$ cat config.mk
export PLATFORM = asap7
export DESIGN_NAME = ssd_scan_decoder
export DESIGN_NICKNAME = d
export VERILOG_FILES = /design/src/rtl/ssd_pkg.sv /design/src/rtl/ssd_glyph_decode.sv /design/src/rtl/ssd_scan_decoder.sv
export SDC_FILE = /design/constraint.sdc
export NUM_CORES = 1
export LEC_CHECK = 0
export ABC_AREA = 1
export BUFFER_PORTS_ARGS = -buffer_cell BUFx4_ASAP7_75t_R
export CORE_UTILIZATION = 40
export CORNER = BC
export CTS_BUF_LIST = BUFx8_ASAP7_75t_R
export CTS_CLUSTER_SIZE = 28
export DETAILED_ROUTE_END_ITERATION = 7
export PLACE_DENSITY = 0.68
export SYNTH_ARGS = -nofsm -noshare
export SYNTH_HDL_FRONTEND = slang
export SYNTH_SLANG_ARGS = --single-unit
$ cat constraint.sdc
# times in ps, capacitances in fF
create_clock -name clk -period 560 [get_ports clk]
set_input_delay 84 -clock clk [delete_from_list [all_inputs] [get_ports clk]]
set_output_delay 84 -clock clk [all_outputs]
set_load 10 [all_outputs]
$ cat src/rtl/ssd_pkg.sv
// ssd_pkg: seven-segment constants shared between the scan decoder and the
// display driver. Glyphs are active-low, bit order {g,f,e,d,c,b,a}.
// Contents: digit/sign/op glyphs, digit slot indices, op codes, scan FSM
// state type and small decode helpers (anode index, sign, op).
package ssd_pkg;

    localparam logic [6:0] GLYPH_0     = 7'b1000000;
    localparam logic [6:0] GLYPH_1     = 7'b1111001;
    localparam logic [6:0] GLYPH_2     = 7'b0100100;
    localparam logic [6:0] GLYPH_3     = 7'b0110000;
    localparam logic [6:0] GLYPH_4     = 7'b0011001;
    localparam logic [6:0] GLYPH_5     = 7'b0010010;
    localparam logic [6:0] GLYPH_6     = 7'b0000010;
    localparam logic [6:0] GLYPH_7     = 7'b1111000;
    localparam logic [6:0] GLYPH_8     = 7'b0000000;
    localparam logic [6:0] GLYPH_9     = 7'b0010000;

    localparam logic [6:0] GLYPH_NEG   = 7'b0100101;
    localparam logic [6:0] GLYPH_POS   = 7'b0101110;
    localparam logic [6:0] GLYPH_BLANK = 7'b1111111;

    localparam logic [6:0] GLYPH_OP_00 = 7'b0100000;
    localparam logic [6:0] GLYPH_OP_01 = 7'b0100100;
    localparam logic [6:0] GLYPH_OP_10 = 7'b0011001;
    localparam logic [6:0] GLYPH_OP_11 = 7'b1111000;

    localparam logic [1:0] OP_CODE_00  = 2'b00;
    localparam logic [1:0] OP_CODE_01  = 2'b01;
    localparam logic [1:0] OP_CODE_10  = 2'b10;
    localparam logic [1:0] OP_CODE_11  = 2'b11;

    localparam logic [2:0] DIG_X_MAG    = 3'd0;
    localparam logic [2:0] DIG_X_SIGN   = 3'd1;
    localparam logic [2:0] DIG_Y_MAG    = 3'd2;
    localparam logic [2:0] DIG_Y_SIGN   = 3'd3;
    localparam logic [2:0] DIG_RES_ONES = 3'd4;
    localparam logic [2:0] DIG_RES_TENS = 3'd5;
    localparam logic [2:0] DIG_RES_SIGN = 3'd6;
    localparam logic [2:0] DIG_OP       = 3'd7;

    typedef enum logic {
        ST_SETTLE = 1'b0,
        ST_HOLD   = 1'b1
    } scan_state_e;

    typedef enum logic [1:0] {
        SIGN_POS   = 2'd0,
        SIGN_NEG   = 2'd1,
        SIGN_BLANK = 2'd2,
        SIGN_BAD   = 2'd3
    } sign_e;

    // Returns {one_hot, index} for an active-low anode bus.
    function automatic logic [3:0] an_decode(input logic [7:0] an_n);
        case (an_n)
            8'b11111110: an_decode = {1'b1, 3'd0};
            8'b11111101: an_decode = {1'b1, 3'd1};
            8'b11111011: an_decode = {1'b1, 3'd2};
            8'b11110111: an_decode = {1'b1, 3'd3};
            8'b11101111: an_decode = {1'b1, 3'd4};
            8'b11011111: an_decode = {1'b1, 3'd5};
            8'b10111111: an_decode = {1'b1, 3'd6};
            8'b01111111: an_decode = {1'b1, 3'd7};
            default:     an_decode = {1'b0, 3'd0};
        endcase
    endfunction

    function automatic sign_e sign_decode(input logic [6:0] glyph);
        case (glyph)
            GLYPH_POS:   sign_decode = SIGN_POS;
            GLYPH_NEG:   sign_decode = SIGN_NEG;
            GLYPH_BLANK: sign_decode = SIGN_BLANK;
            default:     sign_decode = SIGN_BAD;
        endcase
    endfunction

    // Returns {valid, op_code}.
    function automatic logic [2:0] op_decode(input logic [6:0] glyph);
        case (glyph)
            GLYPH_OP_00: op_decode = {1'b1, OP_CODE_00};
            GLYPH_OP_01: op_decode = {1'b1, OP_CODE_01};
            GLYPH_OP_10: op_decode = {1'b1, OP_CODE_10};
            GLYPH_OP_11: op_decode = {1'b1, OP_CODE_11};
            default:     op_decode = {1'b0, OP_CODE_00};
        endcase
    endfunction

endpackage

$ cat src/rtl/ssd_glyph_decode.sv
// ssd_glyph_decode: combinational decimal-digit glyph decoder.
// Ports: glyph (7-bit active-low segments) -> value (0..9), valid (1 when
// glyph is one of the ten digit shapes; value is 0 otherwise).
module ssd_glyph_decode
    import ssd_pkg::*;
(
    input  logic [6:0] glyph,
    output logic [3:0] value,
    output logic       valid
);

    // Glyph lookup; anything outside the digit set is flagged invalid.
    always_comb begin
        value = 4'd0;
        valid = 1'b1;
        case (glyph)
            GLYPH_0: value = 4'd0;
            GLYPH_1: value = 4'd1;
            GLYPH_2: value = 4'd2;
            GLYPH_3: value = 4'd3;
            GLYPH_4: value = 4'd4;
            GLYPH_5: value = 4'd5;
            GLYPH_6: value = 4'd6;
            GLYPH_7: value = 4'd7;
            GLYPH_8: value = 4'd8;
            GLYPH_9: value = 4'd9;
            default: begin
                value = 4'd0;
                valid = 1'b0;
            end
        endcase
    end

endmodule

$ cat src/rtl/ssd_scan_decoder.sv
// ssd_scan_decoder: observes a multiplexed 8-digit seven-segment display
// (AN/sseg, active-low) and reconstructs the operands, result and op shown.
// Ports: clk, rst (sync, active-high); sseg[6:0], AN[7:0] observed buses;
// x_mag/y_mag/x_neg/y_neg, result/res_neg/res_blank, op: decoded frame;
// frame_valid: one-cycle pulse on update; seg_err: illegal glyph in frame;
// an_err: one-cycle pulse when a settled AN is not one-hot; stale: no capture
// for STALE_CYC cycles.
module ssd_scan_decoder
    import ssd_pkg::*;
#(
    parameter int SETTLE    = 4,
    parameter int STALE_CYC = 1_000_000
) (
    input  logic       clk,
    input  logic       rst,
    input  logic [6:0] sseg,
    input  logic [7:0] AN,
    output logic [3:0] x_mag,
    output logic [3:0] y_mag,
    output logic       x_neg,
    output logic       y_neg,
    output logic [7:0] result,
    output logic       res_neg,
    output logic       res_blank,
    output logic [1:0] op,
    output logic       frame_valid,
    output logic       seg_err,
    output logic       an_err,
    output logic       stale
);

    localparam logic [7:0]  SETTLE_MAX = SETTLE[7:0];
    localparam logic [23:0] STALE_MAX  = STALE_CYC[23:0];

    logic [7:0]      an_s1_r, an_s2_r, an_prev_r;
    logic [6:0]      sseg_s1_r, sseg_s2_r, sseg_prev_r;
    scan_state_e     state_r, state_nxt_s;
    logic [7:0]      settle_cnt_r, settle_cnt_nxt_s;
    logic [7:0][6:0] slot_r, slot_nxt_s;
    logic [7:0]      mask_r, mask_nxt_s;
    logic [23:0]     stale_cnt_r, stale_cnt_nxt_s;
    logic            changed_s, capture_s, an_bad_s, frame_done_s;
    logic [3:0]      an_dec_s;

    logic [3:0] x_val_s, y_val_s, ones_val_s, tens_val_s;
    logic       x_ok_s, y_ok_s, ones_ok_s, tens_ok_s;
    sign_e      x_sign_s, y_sign_s, r_sign_s;
    logic [2:0] op_dec_s;
    logic [7:0] result_calc_s;
    logic       frame_ok_s;

    logic [3:0] x_mag_r, y_mag_r;
    logic       x_neg_r, y_neg_r, res_neg_r, res_blank_r;
    logic [7:0] result_r;
    logic [1:0] op_r;
    logic       frame_valid_r, seg_err_r, an_err_r, stale_r;

    assign changed_s = (an_s2_r != an_prev_r) || (sseg_s2_r != sseg_prev_r);
    assign an_dec_s  = an_decode(an_s2_r);

    // Input synchroniser plus the one-cycle-old copy used for change detection.
    always_ff @(posedge clk) begin
        if (rst) begin
            an_s1_r     <= 8'hFF;
            an_s2_r     <= 8'hFF;
            an_prev_r   <= 8'hFF;
            sseg_s1_r   <= GLYPH_BLANK;
            sseg_s2_r   <= GLYPH_BLANK;
            sseg_prev_r <= GLYPH_BLANK;
        end else begin
            an_s1_r     <= AN;
            an_s2_r     <= an_s1_r;
            an_prev_r   <= an_s2_r;
            sseg_s1_r   <= sseg;
            sseg_s2_r   <= sseg_s1_r;
            sseg_prev_r <= sseg_s2_r;
        end
    end

    // Settle/hold FSM: one capture decision per stable dwell.
    always_comb begin
        state_nxt_s      = state_r;
        settle_cnt_nxt_s = settle_cnt_r;
        capture_s        = 1'b0;
        an_bad_s         = 1'b0;
        case (state_r)
            ST_SETTLE: begin
                if (changed_s) begin
                    settle_cnt_nxt_s = 8'd0;
                end else if ((settle_cnt_r + 8'd1) >= SETTLE_MAX) begin
                    settle_cnt_nxt_s = 8'd0;
                    state_nxt_s      = ST_HOLD;
                    if (an_dec_s[3]) begin
                        capture_s = 1'b1;
                    end else begin
                        an_bad_s = 1'b1;
                    end
                end else begin
                    settle_cnt_nxt_s = settle_cnt_r + 8'd1;
                end
            end
            ST_HOLD: begin
                if (changed_s) begin
                    state_nxt_s      = ST_SETTLE;
                    settle_cnt_nxt_s = 8'd0;
                end else begin
                    state_nxt_s = ST_HOLD;
                end
            end
            default: begin
                state_nxt_s      = ST_SETTLE;
                settle_cnt_nxt_s = 8'd0;
            end
        endcase
    end

    // Slot/mask update; the frame decodes from slot_nxt_s so the final
    // capture is visible to the decoders in the same cycle.
    always_comb begin
        slot_nxt_s = slot_r;
        mask_nxt_s = mask_r;
        if (capture_s) begin
            slot_nxt_s[an_dec_s[2:0]] = sseg_s2_r;
            mask_nxt_s[an_dec_s[2:0]] = 1'b1;
        end else begin
            mask_nxt_s = mask_r;
        end
    end

    assign frame_done_s = capture_s && (mask_nxt_s == 8'hFF);

    // Stale counter: cleared by any capture, saturates at STALE_MAX.
    always_comb begin
        stale_cnt_nxt_s = stale_cnt_r;
        if (capture_s) begin
            stale_cnt_nxt_s = 24'd0;
        end else if (stale_cnt_r != STALE_MAX) begin
            stale_cnt_nxt_s = stale_cnt_r + 24'd1;
        end else begin
            stale_cnt_nxt_s = stale_cnt_r;
        end
    end

    ssd_glyph_decode u_dec_x    (.glyph(slot_nxt_s[DIG_X_MAG]),    .value(x_val_s),    .valid(x_ok_s));
    ssd_glyph_decode u_dec_y    (.glyph(slot_nxt_s[DIG_Y_MAG]),    .value(y_val_s),    .valid(y_ok_s));
    ssd_glyph_decode u_dec_ones (.glyph(slot_nxt_s[DIG_RES_ONES]), .value(ones_val_s), .valid(ones_ok_s));
    ssd_glyph_decode u_dec_tens (.glyph(slot_nxt_s[DIG_RES_TENS]), .value(tens_val_s), .valid(tens_ok_s));

    assign x_sign_s      = sign_decode(slot_nxt_s[DIG_X_SIGN]);
    assign y_sign_s      = sign_decode(slot_nxt_s[DIG_Y_SIGN]);
    assign r_sign_s      = sign_decode(slot_nxt_s[DIG_RES_SIGN]);
    assign op_dec_s      = op_decode(slot_nxt_s[DIG_OP]);
    assign result_calc_s = ({4'd0, tens_val_s} * 8'd10) + {4'd0, ones_val_s};

    // BLANK is only a legal sign on the result digit.
    assign frame_ok_s = x_ok_s && y_ok_s && ones_ok_s && tens_ok_s && op_dec_s[2]
                     && (x_sign_s == SIGN_POS || x_sign_s == SIGN_NEG)
                     && (y_sign_s == SIGN_POS || y_sign_s == SIGN_NEG)
                     && (r_sign_s != SIGN_BAD);

    // Control state, slots, mask and stale counter.
    always_ff @(posedge clk) begin
        if (rst) begin
            state_r      <= ST_SETTLE;
            settle_cnt_r <= 8'd0;
            slot_r       <= {8{GLYPH_BLANK}};
            mask_r       <= 8'h00;
            stale_cnt_r  <= 24'd0;
        end else begin
            state_r      <= state_nxt_s;
            settle_cnt_r <= settle_cnt_nxt_s;
            slot_r       <= slot_nxt_s;
            mask_r       <= frame_done_s ? 8'h00 : mask_nxt_s;
            stale_cnt_r  <= stale_cnt_nxt_s;
        end
    end

    // Registered outputs; an illegal field keeps its previous value.
    always_ff @(posedge clk) begin
        if (rst) begin
            x_mag_r       <= 4'd0;
            y_mag_r       <= 4'd0;
            x_neg_r       <= 1'b0;
            y_neg_r       <= 1'b0;
            result_r      <= 8'd0;
            res_neg_r     <= 1'b0;
            res_blank_r   <= 1'b1;
            op_r          <= OP_CODE_00;
            frame_valid_r <= 1'b0;
            seg_err_r     <= 1'b0;
            an_err_r      <= 1'b0;
            stale_r       <= 1'b0;
        end else begin
            frame_valid_r <= frame_done_s;
            an_err_r      <= an_bad_s;
            stale_r       <= (stale_cnt_nxt_s == STALE_MAX);
            if (frame_done_s) begin
                seg_err_r <= !frame_ok_s;
                if (x_ok_s) x_mag_r <= x_val_s;
                if (y_ok_s) y_mag_r <= y_val_s;
                if (x_sign_s == SIGN_POS || x_sign_s == SIGN_NEG) x_neg_r <= (x_sign_s == SIGN_NEG);
                if (y_sign_s == SIGN_POS || y_sign_s == SIGN_NEG) y_neg_r <= (y_sign_s == SIGN_NEG);
                if (ones_ok_s && tens_ok_s) result_r <= result_calc_s;
                if (r_sign_s != SIGN_BAD) begin
                    res_neg_r   <= (r_sign_s == SIGN_NEG);
                    res_blank_r <= (r_sign_s == SIGN_BLANK);
                end
                if (op_dec_s[2]) op_r <= op_dec_s[1:0];
            end
        end
    end

    assign x_mag       = x_mag_r;
    assign y_mag       = y_mag_r;
    assign x_neg       = x_neg_r;
    assign y_neg       = y_neg_r;
    assign result      = result_r;
    assign res_neg     = res_neg_r;
    assign res_blank   = res_blank_r;
    assign op          = op_r;
    assign frame_valid = frame_valid_r;
    assign seg_err     = seg_err_r;
    assign an_err      = an_err_r;
    assign stale       = stale_r;

endmodule

[Word level (Yosys, flattened, before mapping)]
Index checks and enable logic that the tools add are counted.
Storage, ports and cells
  bits in registers: 168
  bits of input ports: 17
  word-level logic and storage cells: 176
Cells by class
  add/sub/neg operators: 3
  multipliers: 1
  $lt $le $gt $ge: 3
  eq/ne operators: 68
  multiplexer cells: 35
  bitwise logic cells: 3
  reductions and logical operators: 33
Operator list (count)
  4-bit one-hot mux with 9 select lines: 4
  7-bit by 6-bit equality test with 1-bit output (second input constant): 16
  7-bit equality test (second input constant): 16
  7-bit by 5-bit equality test with 1-bit output (second input constant): 13
  8-bit equality test (second input constant): 8
  56-bit bitwise mux: 1
  56-bit 2-to-1 mux: 1
  24-bit 2-to-1 mux: 2
  10-bit OR reduction: 4
  8-bit 2-to-1 mux: 4
  4-bit one-hot mux with 8 select lines: 1
  7-bit by 2-bit equality test with 1-bit output (second input constant): 4
  7-bit logical NOT: 4
  24-bit by 1-bit adder with 24-bit output (second input constant): 1
  24-bit by 20-bit equality test with 1-bit output (second input constant): 1
  24-bit by 20-bit inequality test with 1-bit output (second input constant): 1
  7-bit demux with 3-bit select: 1
  2-bit one-hot mux with 3 select lines: 3
  8-bit one-hot mux with 2 select lines: 1
  2-bit AND reduction: 7
  1-bit 2-to-1 mux: 13
  3-bit one-hot mux with 4 select lines: 1
  1-bit logical AND: 10
  8-bit by 1-bit adder with 8-bit output (second input constant): 1
  other kinds (22): 28

[Longest topological paths before layout]
Gate-level depths: netlist (run 1).
  word-level depth: 19
  gate-level depth with buffers: 23
  gate-level depth less buffers: 22

[Cells and area by module]
Synthesis (run 1) repeated with hierarchy kept, for this count alone.
Second synthesis, totals
  cell total of the unflattened synthesis: 1148
  area total of the unflattened synthesis: 144.940 sq um
By module, submodules not included
  ssd_scan_decoder: instances 1, cells an instance 984, area an instance 125.111 sq um, seq. area each 47.239 sq um
  ssd_glyph_decode: instances 4, cells an instance 41, area an instance 4.957 sq um, seq. area each 0.000 sq um

[Least setup slack after synthesis (run 1)]
OpenSTA, ideal clock, no wires.
  kind: reg-to-reg
  from: register an_s2_r[6]
  to: register result_r[3] (netlist: result[3])
  arrival time: 387.6 ps
  data required time: 544.8 ps
  path slack: 157.2 ps
  cell stages (with the launch flop): 18
  buffers on the path: 0
  period minus slack after synthesis: 402.8 ps
  path through: DFFHQNx1 XOR2x2 NOR3x1 NAND2x2 NOR3x2 NAND2x2 NOR2x2 NAND2x1 NAND2x1 INVx2 NOR2x2 NAND2x2 OAI21x1 AO21x1 FAx1 FAx1 NOR2x1 NOR2x2
On the way
  elaborated cells between the ends (all ways): 58
  classes of those cells: add/sub: 1; mul: 1; order compare: 2; eq/ne: 28; mux: 16; bitwise: 1; reduce/logical: 9
RTL lines
  start: declaration: RTL line ssd_scan_decoder.sv:35  | logic [7:0] an_s1_r, an_s2_r, an_prev_r;
  start signal: assignment: RTL line ssd_scan_decoder.sv:72  | an_s2_r <= an_s1_r;
  8-bit by 7-bit equality test with 1-bit output / 8-bit equality test (equally long branches): RTL line ssd_pkg.sv:55  | case (an_n)
  4-bit one-hot mux with 8 select lines: RTL line ssd_pkg.sv:55
  3-bit by 4-bit less-than comparator with 1-bit output (implied by the code) / 3-bit by 1-bit greater-or-equal comparator with 1-bit output (equally long branches): RTL line ssd_scan_decoder.sv:123  | slot_nxt_s[an_dec_s[2:0]] = sseg_s2_r;
  1-bit logical AND (implied by the code): RTL line ssd_scan_decoder.sv:123
  7-bit 2-to-1 mux (implied by the code): RTL line ssd_scan_decoder.sv:123
  7-bit demux with 3-bit select: RTL line ssd_scan_decoder.sv:123
  56-bit bitwise mux: RTL line ssd_scan_decoder.sv:123
  56-bit 2-to-1 mux *: RTL line ssd_scan_decoder.sv:122  | if (capture_s) begin
  7-bit by 5-bit equality test with 1-bit output, or another cell as far along: RTL line ssd_glyph_decode.sv:16  | case (glyph)
  4-bit one-hot mux with 9 select lines: RTL line ssd_glyph_decode.sv:16
  4-bit by 3-bit multiplier with 7-bit output: RTL line ssd_scan_decoder.sv:153  | assign result_calc_s = ({4'd0, tens_val_s} * 8'd10) + {4'd0, ones_val_s};
  8-bit by 4-bit adder with 8-bit output *: RTL line ssd_scan_decoder.sv:153
  named net result_calc_s[3]: RTL line ssd_scan_decoder.sv:49  | logic [7:0] result_calc_s;
  end signal: assignment: RTL line ssd_scan_decoder.sv:203  | if (ones_ok_s && tens_ok_s) result_r <= result_calc_s;
  end: declaration: RTL line ssd_scan_decoder.sv:54  | logic [7:0] result_r;
Mark *: on every way through the listed nets, which the timed path passes. The rest lies on a longest branch.
A chain may end at the register's enable or synchronous reset.

[Final worst setup path (run 1)]
  from: register sseg_s2_r[3]
  to: register result_r[5] (netlist: result[5])
On the way
  longest elaborated chain between the ends: 10
  elaborated cells between the ends (all ways): 39
  classes of those cells: add/sub: 1; mul: 1; eq/ne: 20; mux: 9; reduce/logical: 8
RTL lines
  start: declaration: RTL line ssd_scan_decoder.sv:36  | logic [6:0] sseg_s1_r, sseg_s2_r, sseg_prev_r;
  start signal: assignment: RTL line ssd_scan_decoder.sv:75  | sseg_s2_r <= sseg_s1_r;
  parallel branches: the longest is 10 deep, another holds 8-bit by 4-bit adder with 8-bit output
Several ways; the timed one is not identified.

==> results of run 1 <==
-- area by class of cell --
class	count	area, sq um	share of cell area (%)
flip-flops and latches	161	46.9	31.2
repair buffers	47	4.71	3.13
tie cells	1	0.0437	0.0291
clock inverters	13	1.91	1.27
inverters	156	7.07	4.70
clock buffers	18	3.15	2.09
well taps	138	4.02	2.67
multi-input cells	786	82.7	54.9
-- power by group through the flow --
stage,registers (mW),clock network [mW],logic (mW)
6_report,0.443,0.344,0.0668
5_1_grt,0.443,0.361,0.0697
4_1_cts,0.443,0.349,0.0675
3_5_place_dp,0.458,0,0.0673
2_1_floorplan,0.456,0,0.0638
3_3_place_gp,0.458,0,0.0671
-- worst max path at each step --
stage	endpoint	cells past startpoint
after CTS	result[3]$_SDFFE_PP0P_	19
after floorplan	result[3]$_SDFFE_PP0P_	17
after global placement	result[4]$_SDFFE_PP0P_	21
after detailed placement	result[4]$_SDFFE_PP0P_	21
after global routing	result[5]$_SDFFE_PP0P_	21
final	result[5]$_SDFFE_PP0P_	21
-- cells by family (layout without fill, tap and decap cells) --
logic type                 after synthesis  count (layout)  synth area share (%)
AOI/OAI and AO/OA                      163             163                  12.6
xor gates and xnor gates                38              38                  4.46
adders and majority gates                2               2                 0.290
buffers and inverters                  196             234                  7.87
DFF                                    161             161                  33.4
other                                    1               1                0.0311
and+or+nand+nor                        583             583                  41.4
-- state kept, by name, summed over array words and instances, names as in the netlist, 4 cells and up --
name,cells
an_prev_r,8
an_s1_r,8
an_s2_r,8
mask_r,8
result,7
slot_r,56
sseg_prev_r,7
sseg_s1_r,7
sseg_s2_r,7
stale_cnt_r,24
x_mag,4
y_mag,4
-- cells in the mapped netlist --
library cell	count	share of area (%)
AOI221x1	1	0.15
XNOR2x2	2	0.23
INVx2	11	0.46
BUFx2	21	1.1
NAND2x1	209	13
NOR3x1	21	2.4
XNOR2x1	12	1.5
INVx3	2	0.10
AOI22x1	1	0.10
OAI21x1	59	4.9
AO21x2	3	0.22
OA21x2	13	0.94
AND2x4	1	0.10
NOR2x1	144	9.0
DFFHQNx1	161	33
AND5x1	2	0.17
AND4x1	15	1.1
XOR2x2	24	2.7
NAND3x1	26	3.0
AND3x1	40	2.5
OR3x1	3	0.19
INVx1	143	4.4
NAND2x2	23	2.4
AND3x2	2	0.15
AOI211x1	2	0.25
BUFx4f	1	0.083
BUFx3	4	0.25
NOR2x2	21	2.2
AOI21x1	35	2.9
AND2x2	44	2.7
OAI22x1	3	0.31
NOR3x2	2	0.41
OR2x2	25	1.6
NAND3x2	2	0.41
AO21x1	46	2.9
FAx1	2	0.29
BUFx6f	14	1.5
TIELOx1	1	0.031
OR4x1	3	0.22
-- metrics by stage --
stage	hold WS, ps	instance area (sq um)	std cells	power (mW)	util (%)
2_1_floorplan	30.4	141	1144	0.519	-
3_3_place_gp	30.6	145	1289	0.525	41.8
3_5_place_dp	30.6	145	1289	0.526	41.8
4_1_cts	29.9	151	1320	0.860	43.2
5_1_grt	30.3	151	1320	0.874	43.2
6_report	28.8	151	1320	0.854	43.2
-- routing by layer --
metal  vias to the layer above  wire length (um)
M1                        3580                 -
M2                        4597              1020
M3                         253              1180
M4                          38               137
M5                           0                37
M6                           0                 0
M7                           -                 0
-- worst max-delay path, stage by stage (launching register included) --
cell and delay [ps]:
DFFHQNx1 66, XOR2x2 37, NOR2x1 8, NAND2x1 12, NOR2x2 12, NAND3x2 37, NOR2x2 46, NAND2x1 26
NAND2x1 14, NAND2x2 15, INVx2 15, NAND2x2 14, NOR2x1 14, NAND2x2 17, OAI21x1 13, AO21x1 22
FAx1 23, FAx1 24, INVx1 17, NOR2x1 12, AOI21x1 11, AOI21x1 8
==> impl_metrics.env, run 1 <==
export IMPL_fillerInstances=1724
export IMPL_startpoint_type="register"
export IMPL_drc_errors=0
export IMPL_layout_common_cells="209 x NAND2x1, 161 x DFFHQNx1, 144 x NOR2x1"
export IMPL_tns_ps=0
export IMPL_post_cts_hold_buffer_count=0
export IMPL_worstReg2RegEnd="result[5]$_SDFFE_PP0P_"
export IMPL_initial_utilization_pct=40.4
export IMPL_seq_area_frac_synth_pct=33.4
export IMPL_fp_dieH_um=20.8
export IMPL_grt_max_degree=40
export IMPL_grt_usage_pct=6.88
export IMPL_layout_setup_ws_ps=78.5
export IMPL_reg2reg_from="sseg_s2_r[3]$_SDFF_PP1_"
export IMPL_grtUsagem3_pct=13.9
export IMPL_sw_frac_of_total_pct=27.0
export IMPL_core_area_sq_um=348
export IMPL_crit_type="reg2reg"
export IMPL_via_count=8468
export IMPL_fin_nets=1189
export IMPL_ys_ff_latch=161
export IMPL_rows=69
export IMPL_cts_resized=0
export IMPL_synthCells=1144
export IMPL_dp_hpwl_um=1820
export IMPL_routedWlPerCell_um=1.79
export IMPL_numClockSinks=161
export IMPL_dp_slack_ps=81.4
export IMPL_dr_first_iter_drc_count=101
export IMPL_p_comb_share_pct=7.8
export IMPL_layout_drive_gt1_share_pct=21.5
export IMPL_gr_total_overflow=0
export IMPL_numCtsBuffers=17
export IMPL_top_usage_layer="M2"
export IMPL_min_period_ps=482
export IMPL_m4_usage_pct=1.72
export IMPL_n_antenna_cell=0
export IMPL_holdPathEnd="sseg_s2_r[3]$_SDFF_PP1_"
export IMPL_syn_avg_cell_area_sq_um=0.123
export IMPL_peakVddDrop_v=0.00272
export IMPL_power_leakage_nw=98.5
export IMPL_power_frac_clock_pct=40.3
export IMPL_clk_pin_slew_ps=16
export IMPL_drv_slew=0
export IMPL_drt_wl_total_um=2370
export IMPL_cts_setup_buffers=0
export IMPL_tightestPinTransition_ps=129
export IMPL_layout_commonest_cell="NAND2x1"
export IMPL_syn_cell_area_sq_um=141
export IMPL_vias_per_cell=6.42
export IMPL_slew_headroom_pct=59.6
export IMPL_cp_required_ps=606
export IMPL_m2_usage_pct=16.4
export IMPL_grt_pass1_vias=8018
export IMPL_htreeDepth=4
export IMPL_crit_path_start="sseg_s2_r[3]$_SDFF_PP1_"
export IMPL_rr_worst_depth=21
export IMPL_synth_cell_types=39
export IMPL_pwr_share_seq_pct=51.9
export IMPL_powerDensity_nw_per_um2=5680
export IMPL_setup_viol=0
export IMPL_hold_viol=0
export IMPL_cts_tree="built"
export IMPL_grt_pass1_wl_um=3820
export IMPL_firstDrtPassIters=4
export IMPL_path_max_fanout=17
export IMPL_clockBufferDepth=2
export IMPL_drtAntennaViolNets=0
export IMPL_cp_arrival_ps=528
export IMPL_finalCritPeriodShare_pct=86.0
export IMPL_p_sw_mw=0.231
export IMPL_clkLatencyLatePin_ps=50
export IMPL_die_w_um=20.8
export IMPL_hold_path_class="reg2reg"
export IMPL_cts_root_buffer="BUFx8"
export IMPL_min_from="sseg_s1_r[3]$_SDFF_PP1_"
export IMPL_io_pins=43
export IMPL_fp_dieArea_sq_um=431
export IMPL_syn2layout_area_growth_pct=6.95
export IMPL_synth_warnings=1
export IMPL_worstSetupEndpointType="register"
export IMPL_max_freq_ghz=2.08
export IMPL_min_path_cells=1
export IMPL_io_buffers=41
export IMPL_regToRegSetupSlack_ps=78
export IMPL_routabilityCongestion=0.572
export IMPL_finalClockSkew_ps=4.63
export IMPL_cellInternalPower_mw=0.624
export IMPL_status="finished, final reports clean"
export IMPL_drv_cap=0
export IMPL_grt_setup_unrepaired="no"
export IMPL_syn_nets=1163
Power figures use the tool's default switching activity.
==> inputs of run 2 (changes only) <==
--- a/config.mk
+++ b/config.mk
@@ -7,12 +7,12 @@
 export LEC_CHECK = 0
 export ABC_AREA = 1
 export BUFFER_PORTS_ARGS = -buffer_cell BUFx4_ASAP7_75t_R
-export CORE_UTILIZATION = 40
+export CORE_UTILIZATION = 64
 export CORNER = BC
 export CTS_BUF_LIST = BUFx8_ASAP7_75t_R
 export CTS_CLUSTER_SIZE = 28
 export DETAILED_ROUTE_END_ITERATION = 7
-export PLACE_DENSITY = 0.68
+export PLACE_DENSITY = 0.94
 export SYNTH_ARGS = -nofsm -noshare
 export SYNTH_HDL_FRONTEND = slang
 export SYNTH_SLANG_ARGS = --single-unit
==> impl_metrics.env, run 2 (synthesized netlist as in run 1, its figures left out) <==
export IMPL_min_period_ps=490
export IMPL_cts_resized=0
export IMPL_seq_area_sq_um=46.9
export IMPL_drc_errors=0
export IMPL_layout_setup_ws_ps=70.3
export IMPL_die_w_um=16.8
export IMPL_tightestPinTransition_ps=162
export IMPL_dp_hpwl_um=1770
export IMPL_io_pins=43
export IMPL_fin_cells=1288
export IMPL_dp_cells=1256
export IMPL_grt_usage_pct=10.5
export IMPL_cts_root_buffer="BUFx8"
export IMPL_clkLatencyLatePin_ps=51
export IMPL_numClockSinks=161
export IMPL_top_register="slot_r"
export IMPL_gr_total_overflow=0
export IMPL_drt_wl_total_um=2370
export IMPL_rows=54
export IMPL_powerDensity_nw_per_um2=5810
export IMPL_hold_path_class="reg2reg"
export IMPL_routedWlPerCell_um=1.84
export IMPL_clockBufferDepth=2
export IMPL_drv_cap=0
export IMPL_hold_viol=0
export IMPL_min_path_cells=1
export IMPL_finalCritPeriodShare_pct=87.4
export IMPL_p_comb_share_pct=7.6
export IMPL_cts_setup_buffers=0
export IMPL_io_buffers=41
export IMPL_grt_pass1_wl_um=3870
export IMPL_fp_dieArea_sq_um=283
export IMPL_largest_reg_flops=56
export IMPL_tns_ps=0
export IMPL_core_area_sq_um=216
export IMPL_post_cts_hold_buffer_count=0
export IMPL_status="finished, final reports clean"
export IMPL_finalClockSkew_ps=4.95
export IMPL_syn2layout_area_growth_pct=6.47
export IMPL_layout_common_cells="209 x NAND2x1, 161 x DFFHQNx1, 144 x NOR2x1"
export IMPL_pwr_share_seq_pct=50.9
export IMPL_layout_drive_gt1_share_pct=21.4
export IMPL_grt_pass1_vias=8448
export IMPL_via_count=8638
export IMPL_fin_area_sq_um=150
export IMPL_fin_nets=1186
export IMPL_fp_dieH_um=16.8
export IMPL_htreeDepth=4
export IMPL_placed_area_sq_um=144
export IMPL_power_leakage_nw=98.6
export IMPL_crit_type="reg2reg"
export IMPL_sw_frac_of_total_pct=28.5
export IMPL_clk_pin_slew_ps=16
export IMPL_power_frac_clock_pct=41.5
export IMPL_slew_headroom_pct=49.2
export IMPL_worstSetupEndpointType="register"
export IMPL_vias_per_cell=6.71
export IMPL_path_max_fanout=17
export IMPL_n_antenna_cell=0
export IMPL_dr_first_iter_drc_count=106
export IMPL_setup_viol=0
export IMPL_numCtsBuffers=17
export IMPL_p_sw_mw=0.248
export IMPL_cellInternalPower_mw=0.622
export IMPL_routabilityCongestion=0.591
export IMPL_cts_tree="built"
export IMPL_rr_worst_depth=21
export IMPL_grt_setup_unrepaired="no"
export IMPL_cp_required_ps=606
export IMPL_grt_max_degree=49
export IMPL_holdWs_ps=29.3
export IMPL_max_freq_ghz=2.04
export IMPL_drv_slew=0
export IMPL_cp_arrival_ps=536
export IMPL_layout_commonest_cell="NAND2x1"
export IMPL_multiInputGateArea_sq_um=82.7
export IMPL_drtAntennaViolNets=0
export IMPL_top_regs="slot_r: 56 flops, stale_cnt_r: 24 flops"
export IMPL_peakVddDrop_v=0.00244
export IMPL_firstDrtPassIters=4
export IMPL_startpoint_type="register"
export IMPL_fillerInstances=983
export IMPL_initial_utilization_pct=65.2
export IMPL_dp_slack_ps=75.1
-- run 2: through the flow --
| step | util (%) | power [mW] |
|---|---|---|
| floorplan | - | 0.519 |
| global placement | 66.9 | 0.524 |
| detailed placement | 66.9 | 0.524 |
| CTS | 69.5 | 0.871 |
| global route | 69.5 | 0.886 |
| finish | 69.5 | 0.871 |
-- run 2: worst max-delay path, cell delays in order (launching register included) --
cell      delay [ps]
DFFHQNx1          67
XOR2x2            38
NOR2x1            10
NAND2x1           13
NOR2x2            14
NAND3x2           36
NOR2x2            45
NAND2x1           27
NAND2x1           14
NAND2x2           15
INVx2             14
NAND2x2           14
NOR2x1            15
NAND2x2           17
OAI21x1           13
AO21x1            22
FAx1              24
FAx1              24
INVx1             18
NOR2x1            13
AOI21x1           11
AOI21x1            8
-- run 2: power groups by stage --
stage                     clock network [mW]  logic [mW]  registers, mW
after floorplan                            0      0.0638          0.456
after global placement                     0      0.0648          0.459
after detailed placement                   0      0.0655          0.459
after CTS                              0.361      0.0661          0.444
after global routing                   0.374      0.0684          0.444
final                                  0.361      0.0662          0.443
-- run 2: final cells by class --
| type | count | share of cell area, % |
|---|---|---|
| Clock buffer | 17 | 1.99 |
| Clock inverter | 15 | 1.69 |
| Inverter | 156 | 4.72 |
| Multi-Input combinational cell | 786 | 55.2 |
| Sequential cell | 161 | 31.3 |
| Tap cell | 108 | 2.10 |
| Tie cell | 1 | 0.0292 |
| Timing Repair Buffer | 44 | 2.97 |
-- run 2: worst paths after layout --
kind / startpoint / end / slack [ps]
max: sseg_s2_r[1]$_SDFF_PP1_ / result[5]$_SDFFE_PP0P_ / 70
min: sseg_s1_r[0]$_SDFF_PP1_ / sseg_s2_r[0]$_SDFF_PP1_ / 29
max reg2reg: sseg_s2_r[1]$_SDFF_PP1_ / result[5]$_SDFFE_PP0P_ / 70
min reg2reg: sseg_s1_r[0]$_SDFF_PP1_ / sseg_s2_r[0]$_SDFF_PP1_ / 29
-- run 2: routing by layer --
metal	global-route usage (%)	wire, um
M3	22.9	1240
M4	2.91	236
M7	0	0
M2	23.1	861
M5	1.59	27
M6	0	0
==> inputs of run 3 (changes only) <==
--- a/config.mk
+++ b/config.mk
@@ -7,12 +7,12 @@
 export LEC_CHECK = 0
 export ABC_AREA = 1
 export BUFFER_PORTS_ARGS = -buffer_cell BUFx4_ASAP7_75t_R
-export CORE_UTILIZATION = 64
+export CORE_UTILIZATION = 62
 export CORNER = BC
-export CTS_BUF_LIST = BUFx8_ASAP7_75t_R
+export CTS_BUF_LIST = BUFx16f_ASAP7_75t_R
 export CTS_CLUSTER_SIZE = 28
 export DETAILED_ROUTE_END_ITERATION = 7
-export PLACE_DENSITY = 0.94
+export PLACE_DENSITY = 0.92
 export SYNTH_ARGS = -nofsm -noshare
 export SYNTH_HDL_FRONTEND = slang
 export SYNTH_SLANG_ARGS = --single-unit
==> constraint.sdc (replaced) <==
# times in ps, capacitances in fF
create_clock -name clk -period 530 [get_ports clk]
set_input_delay 79.5 -clock clk [delete_from_list [all_inputs] [get_ports clk]]
set_output_delay 79.5 -clock clk [all_outputs]
set_load 10 [all_outputs]
==> impl_metrics.env, run 3 (synthesized netlist as in run 1, its figures left out) <==
export IMPL_cp_required_ps=568
export IMPL_fin_nets=1190
export IMPL_crit_type="reg2reg"
export IMPL_slowest_delay_ps=57
export IMPL_htreeDepth=4
export IMPL_tns_ps=0
export IMPL_largest_reg_flops=56
export IMPL_top_register="slot_r"
export IMPL_grt_setup_unrepaired="no"
export IMPL_vias_per_cell=6.88
export IMPL_routedWlPerCell_um=1.85
export IMPL_grt_usage_pct=10.4
export IMPL_grt_pass1_wl_um=3940
export IMPL_cts_root_buffer="BUFx16f"
export IMPL_gr_total_overflow=0
export IMPL_status="finished, final reports clean"
export IMPL_numClockSinks=161
export IMPL_layout_common_cells="209 x NAND2x1, 161 x DFFHQNx1, 144 x NOR2x1"
export IMPL_layout_drive_gt1_share_pct=21.6
export IMPL_numCtsBuffers=17
export IMPL_hold_viol=0
export IMPL_drv_cap=0
export IMPL_path_buf_inv=5
export IMPL_cp_top_family="simple AND/OR/NAND/NOR gates"
export IMPL_io_buffers=41
export IMPL_min_from="an_s1_r[6]$_SDFF_PP1_"
export IMPL_multiInputGateArea_sq_um=82.7
export IMPL_drv_slew=0
export IMPL_dr_first_iter_drc_count=202
export IMPL_powerDensity_nw_per_um2=7360
export IMPL_clk_pin_slew_ps=13
export IMPL_clkLatencyLatePin_ps=48
export IMPL_dp_cells=1262
export IMPL_cts_setup_buffers=0
export IMPL_crit_end="result[4]$_SDFFE_PP0P_"
export IMPL_worstReg2RegEnd="result[4]$_SDFFE_PP0P_"
export IMPL_fp_dieH_um=17.1
export IMPL_finalClockSkew_ps=6.03
export IMPL_cp_cell_sequence="NOR2x1 > AND3x1 > AND2x2 > INVx1 > OAI21x1 > NAND2x1 > INVx2 > NOR2x1 > INVx1 > NOR2x1 > NOR2x2 > AND2x2 > XOR2x2 > INVx1 > FAx1 > INVx1 > NAND2x1 > AOI21x1 > NOR2x2"
export IMPL_top_regs="slot_r: 56 flops, stale_cnt_r: 24 flops"
export IMPL_dp_hpwl_um=1750
export IMPL_grt_max_degree=49
export IMPL_cp_arrival_ps=508
export IMPL_finalCritPeriodShare_pct=88.8
export IMPL_initial_utilization_pct=63.1
export IMPL_io_pins=43
export IMPL_die_w_um=17.1
export IMPL_path_max_fanout=13
export IMPL_critPathMostFrequentCell="INVx1"
export IMPL_post_cts_hold_buffer_count=0
export IMPL_cp_slowest_cell="DFFHQNx1"
export IMPL_grt_pass1_vias=8519
export IMPL_cts_tree="built"
export IMPL_slew_headroom_pct=32.3
export IMPL_firstDrtPassIters=4
export IMPL_power_leakage_nw=103
export IMPL_startpoint_type="register"
export IMPL_core_area_sq_um=223
export IMPL_peakVddDrop_v=0.00373
export IMPL_layout_commonest_cell="NAND2x1"
export IMPL_syn2layout_area_growth_pct=9.88
export IMPL_max_freq_ghz=2.12
export IMPL_tightestPinTransition_ps=217
export IMPL_worstSetupEndpointType="register"
export IMPL_routabilityCongestion=0.576
export IMPL_drc_errors=0
export IMPL_rows=55
export IMPL_final_util_pct=69.4
export IMPL_via_count=8906
export IMPL_crit_path_start="an_s2_r[7]$_SDFF_PP1_"
export IMPL_seq_area_sq_um=46.9
export IMPL_setup_viol=0
export IMPL_regToRegSetupSlack_ps=59
export IMPL_rr_worst_depth=19
export IMPL_fillerInstances=989
export IMPL_fp_dieArea_sq_um=291
export IMPL_drtAntennaViolNets=0
export IMPL_fin_cells=1294
export IMPL_path_depth=19
export IMPL_min_period_ps=471
export IMPL_drt_wl_total_um=2400
export IMPL_hold_path_class="reg2reg"
export IMPL_clockBufferDepth=2
export IMPL_cts_resized=0
export IMPL_reg2reg_from="an_s2_r[7]$_SDFF_PP1_"
export IMPL_n_antenna_cell=0
## run 3: area by class of cell
| type | count | share of cell area (%) |
|---|---|---|
| tie | 1 | 0.0283 |
| sequential | 161 | 30.4 |
| multi-input combinational | 786 | 53.5 |
| timing repair buffer | 48 | 3.10 |
| inverter | 156 | 4.57 |
| tap | 110 | 2.07 |
| clock inverter | 15 | 2.89 |
| clock buffer | 17 | 3.53 |
## run 3: worst min-delay path by stage
| stage | cells after the start | slack, ps | end |
|---|---|---|---|
| after CTS | 1 | 28 | an_s2_r[2]$_SDFF_PP1_ |
| after global routing | 1 | 29 | an_s2_r[4]$_SDFF_PP1_ |
| final | 1 | 28 | an_s2_r[6]$_SDFF_PP1_ |
| after detailed placement | 1 | 31 | an_s2_r[3]$_SDFF_PP1_ |
| after global placement | 1 | 31 | sseg_s2_r[5]$_SDFF_PP1_ |
| after floorplan | 1 | 30 | an_s2_r[0]$_SDFF_PP1_ |
## run 3: report_power, final
part           switching (mW)  leakage, nW  internal [mW]
sequential            0.00695         22.7          0.463
clock                   0.268         7.57          0.329
combinational          0.0447         72.2         0.0262
## run 3: metrics by stage
| step | power [mW] | worst slack (ps) | instance area (sq um) | hold WS (ps) |
|---|---|---|---|---|
| finish | 1.14 | 59.2 | 155 | 28.1 |
| global route | 1.16 | 44.6 | 155 | 28.9 |
| CTS | 1.14 | 59.2 | 155 | 28.2 |
| detailed placement | 0.555 | 64.0 | 145 | 30.9 |
| global placement | 0.554 | 73.2 | 145 | 30.5 |
| floorplan | 0.549 | 127 | 141 | 30.4 |
## run 3: per-layer routing
metal / vias up / part of all wire (%) / routed length [um] / global-route usage (%)
M6: 0 / 0 / 0 / 0
M3: 416 / 54 / 1290 / 23.2
M4: 49 / 8.0 / 193 / 2.33
M1: 3582 / - / - / -
M7: - / 0 / 0 / 0
M2: 4859 / 37 / 876 / 23.1
M5: 0 / 1.5 / 37 / 1.75
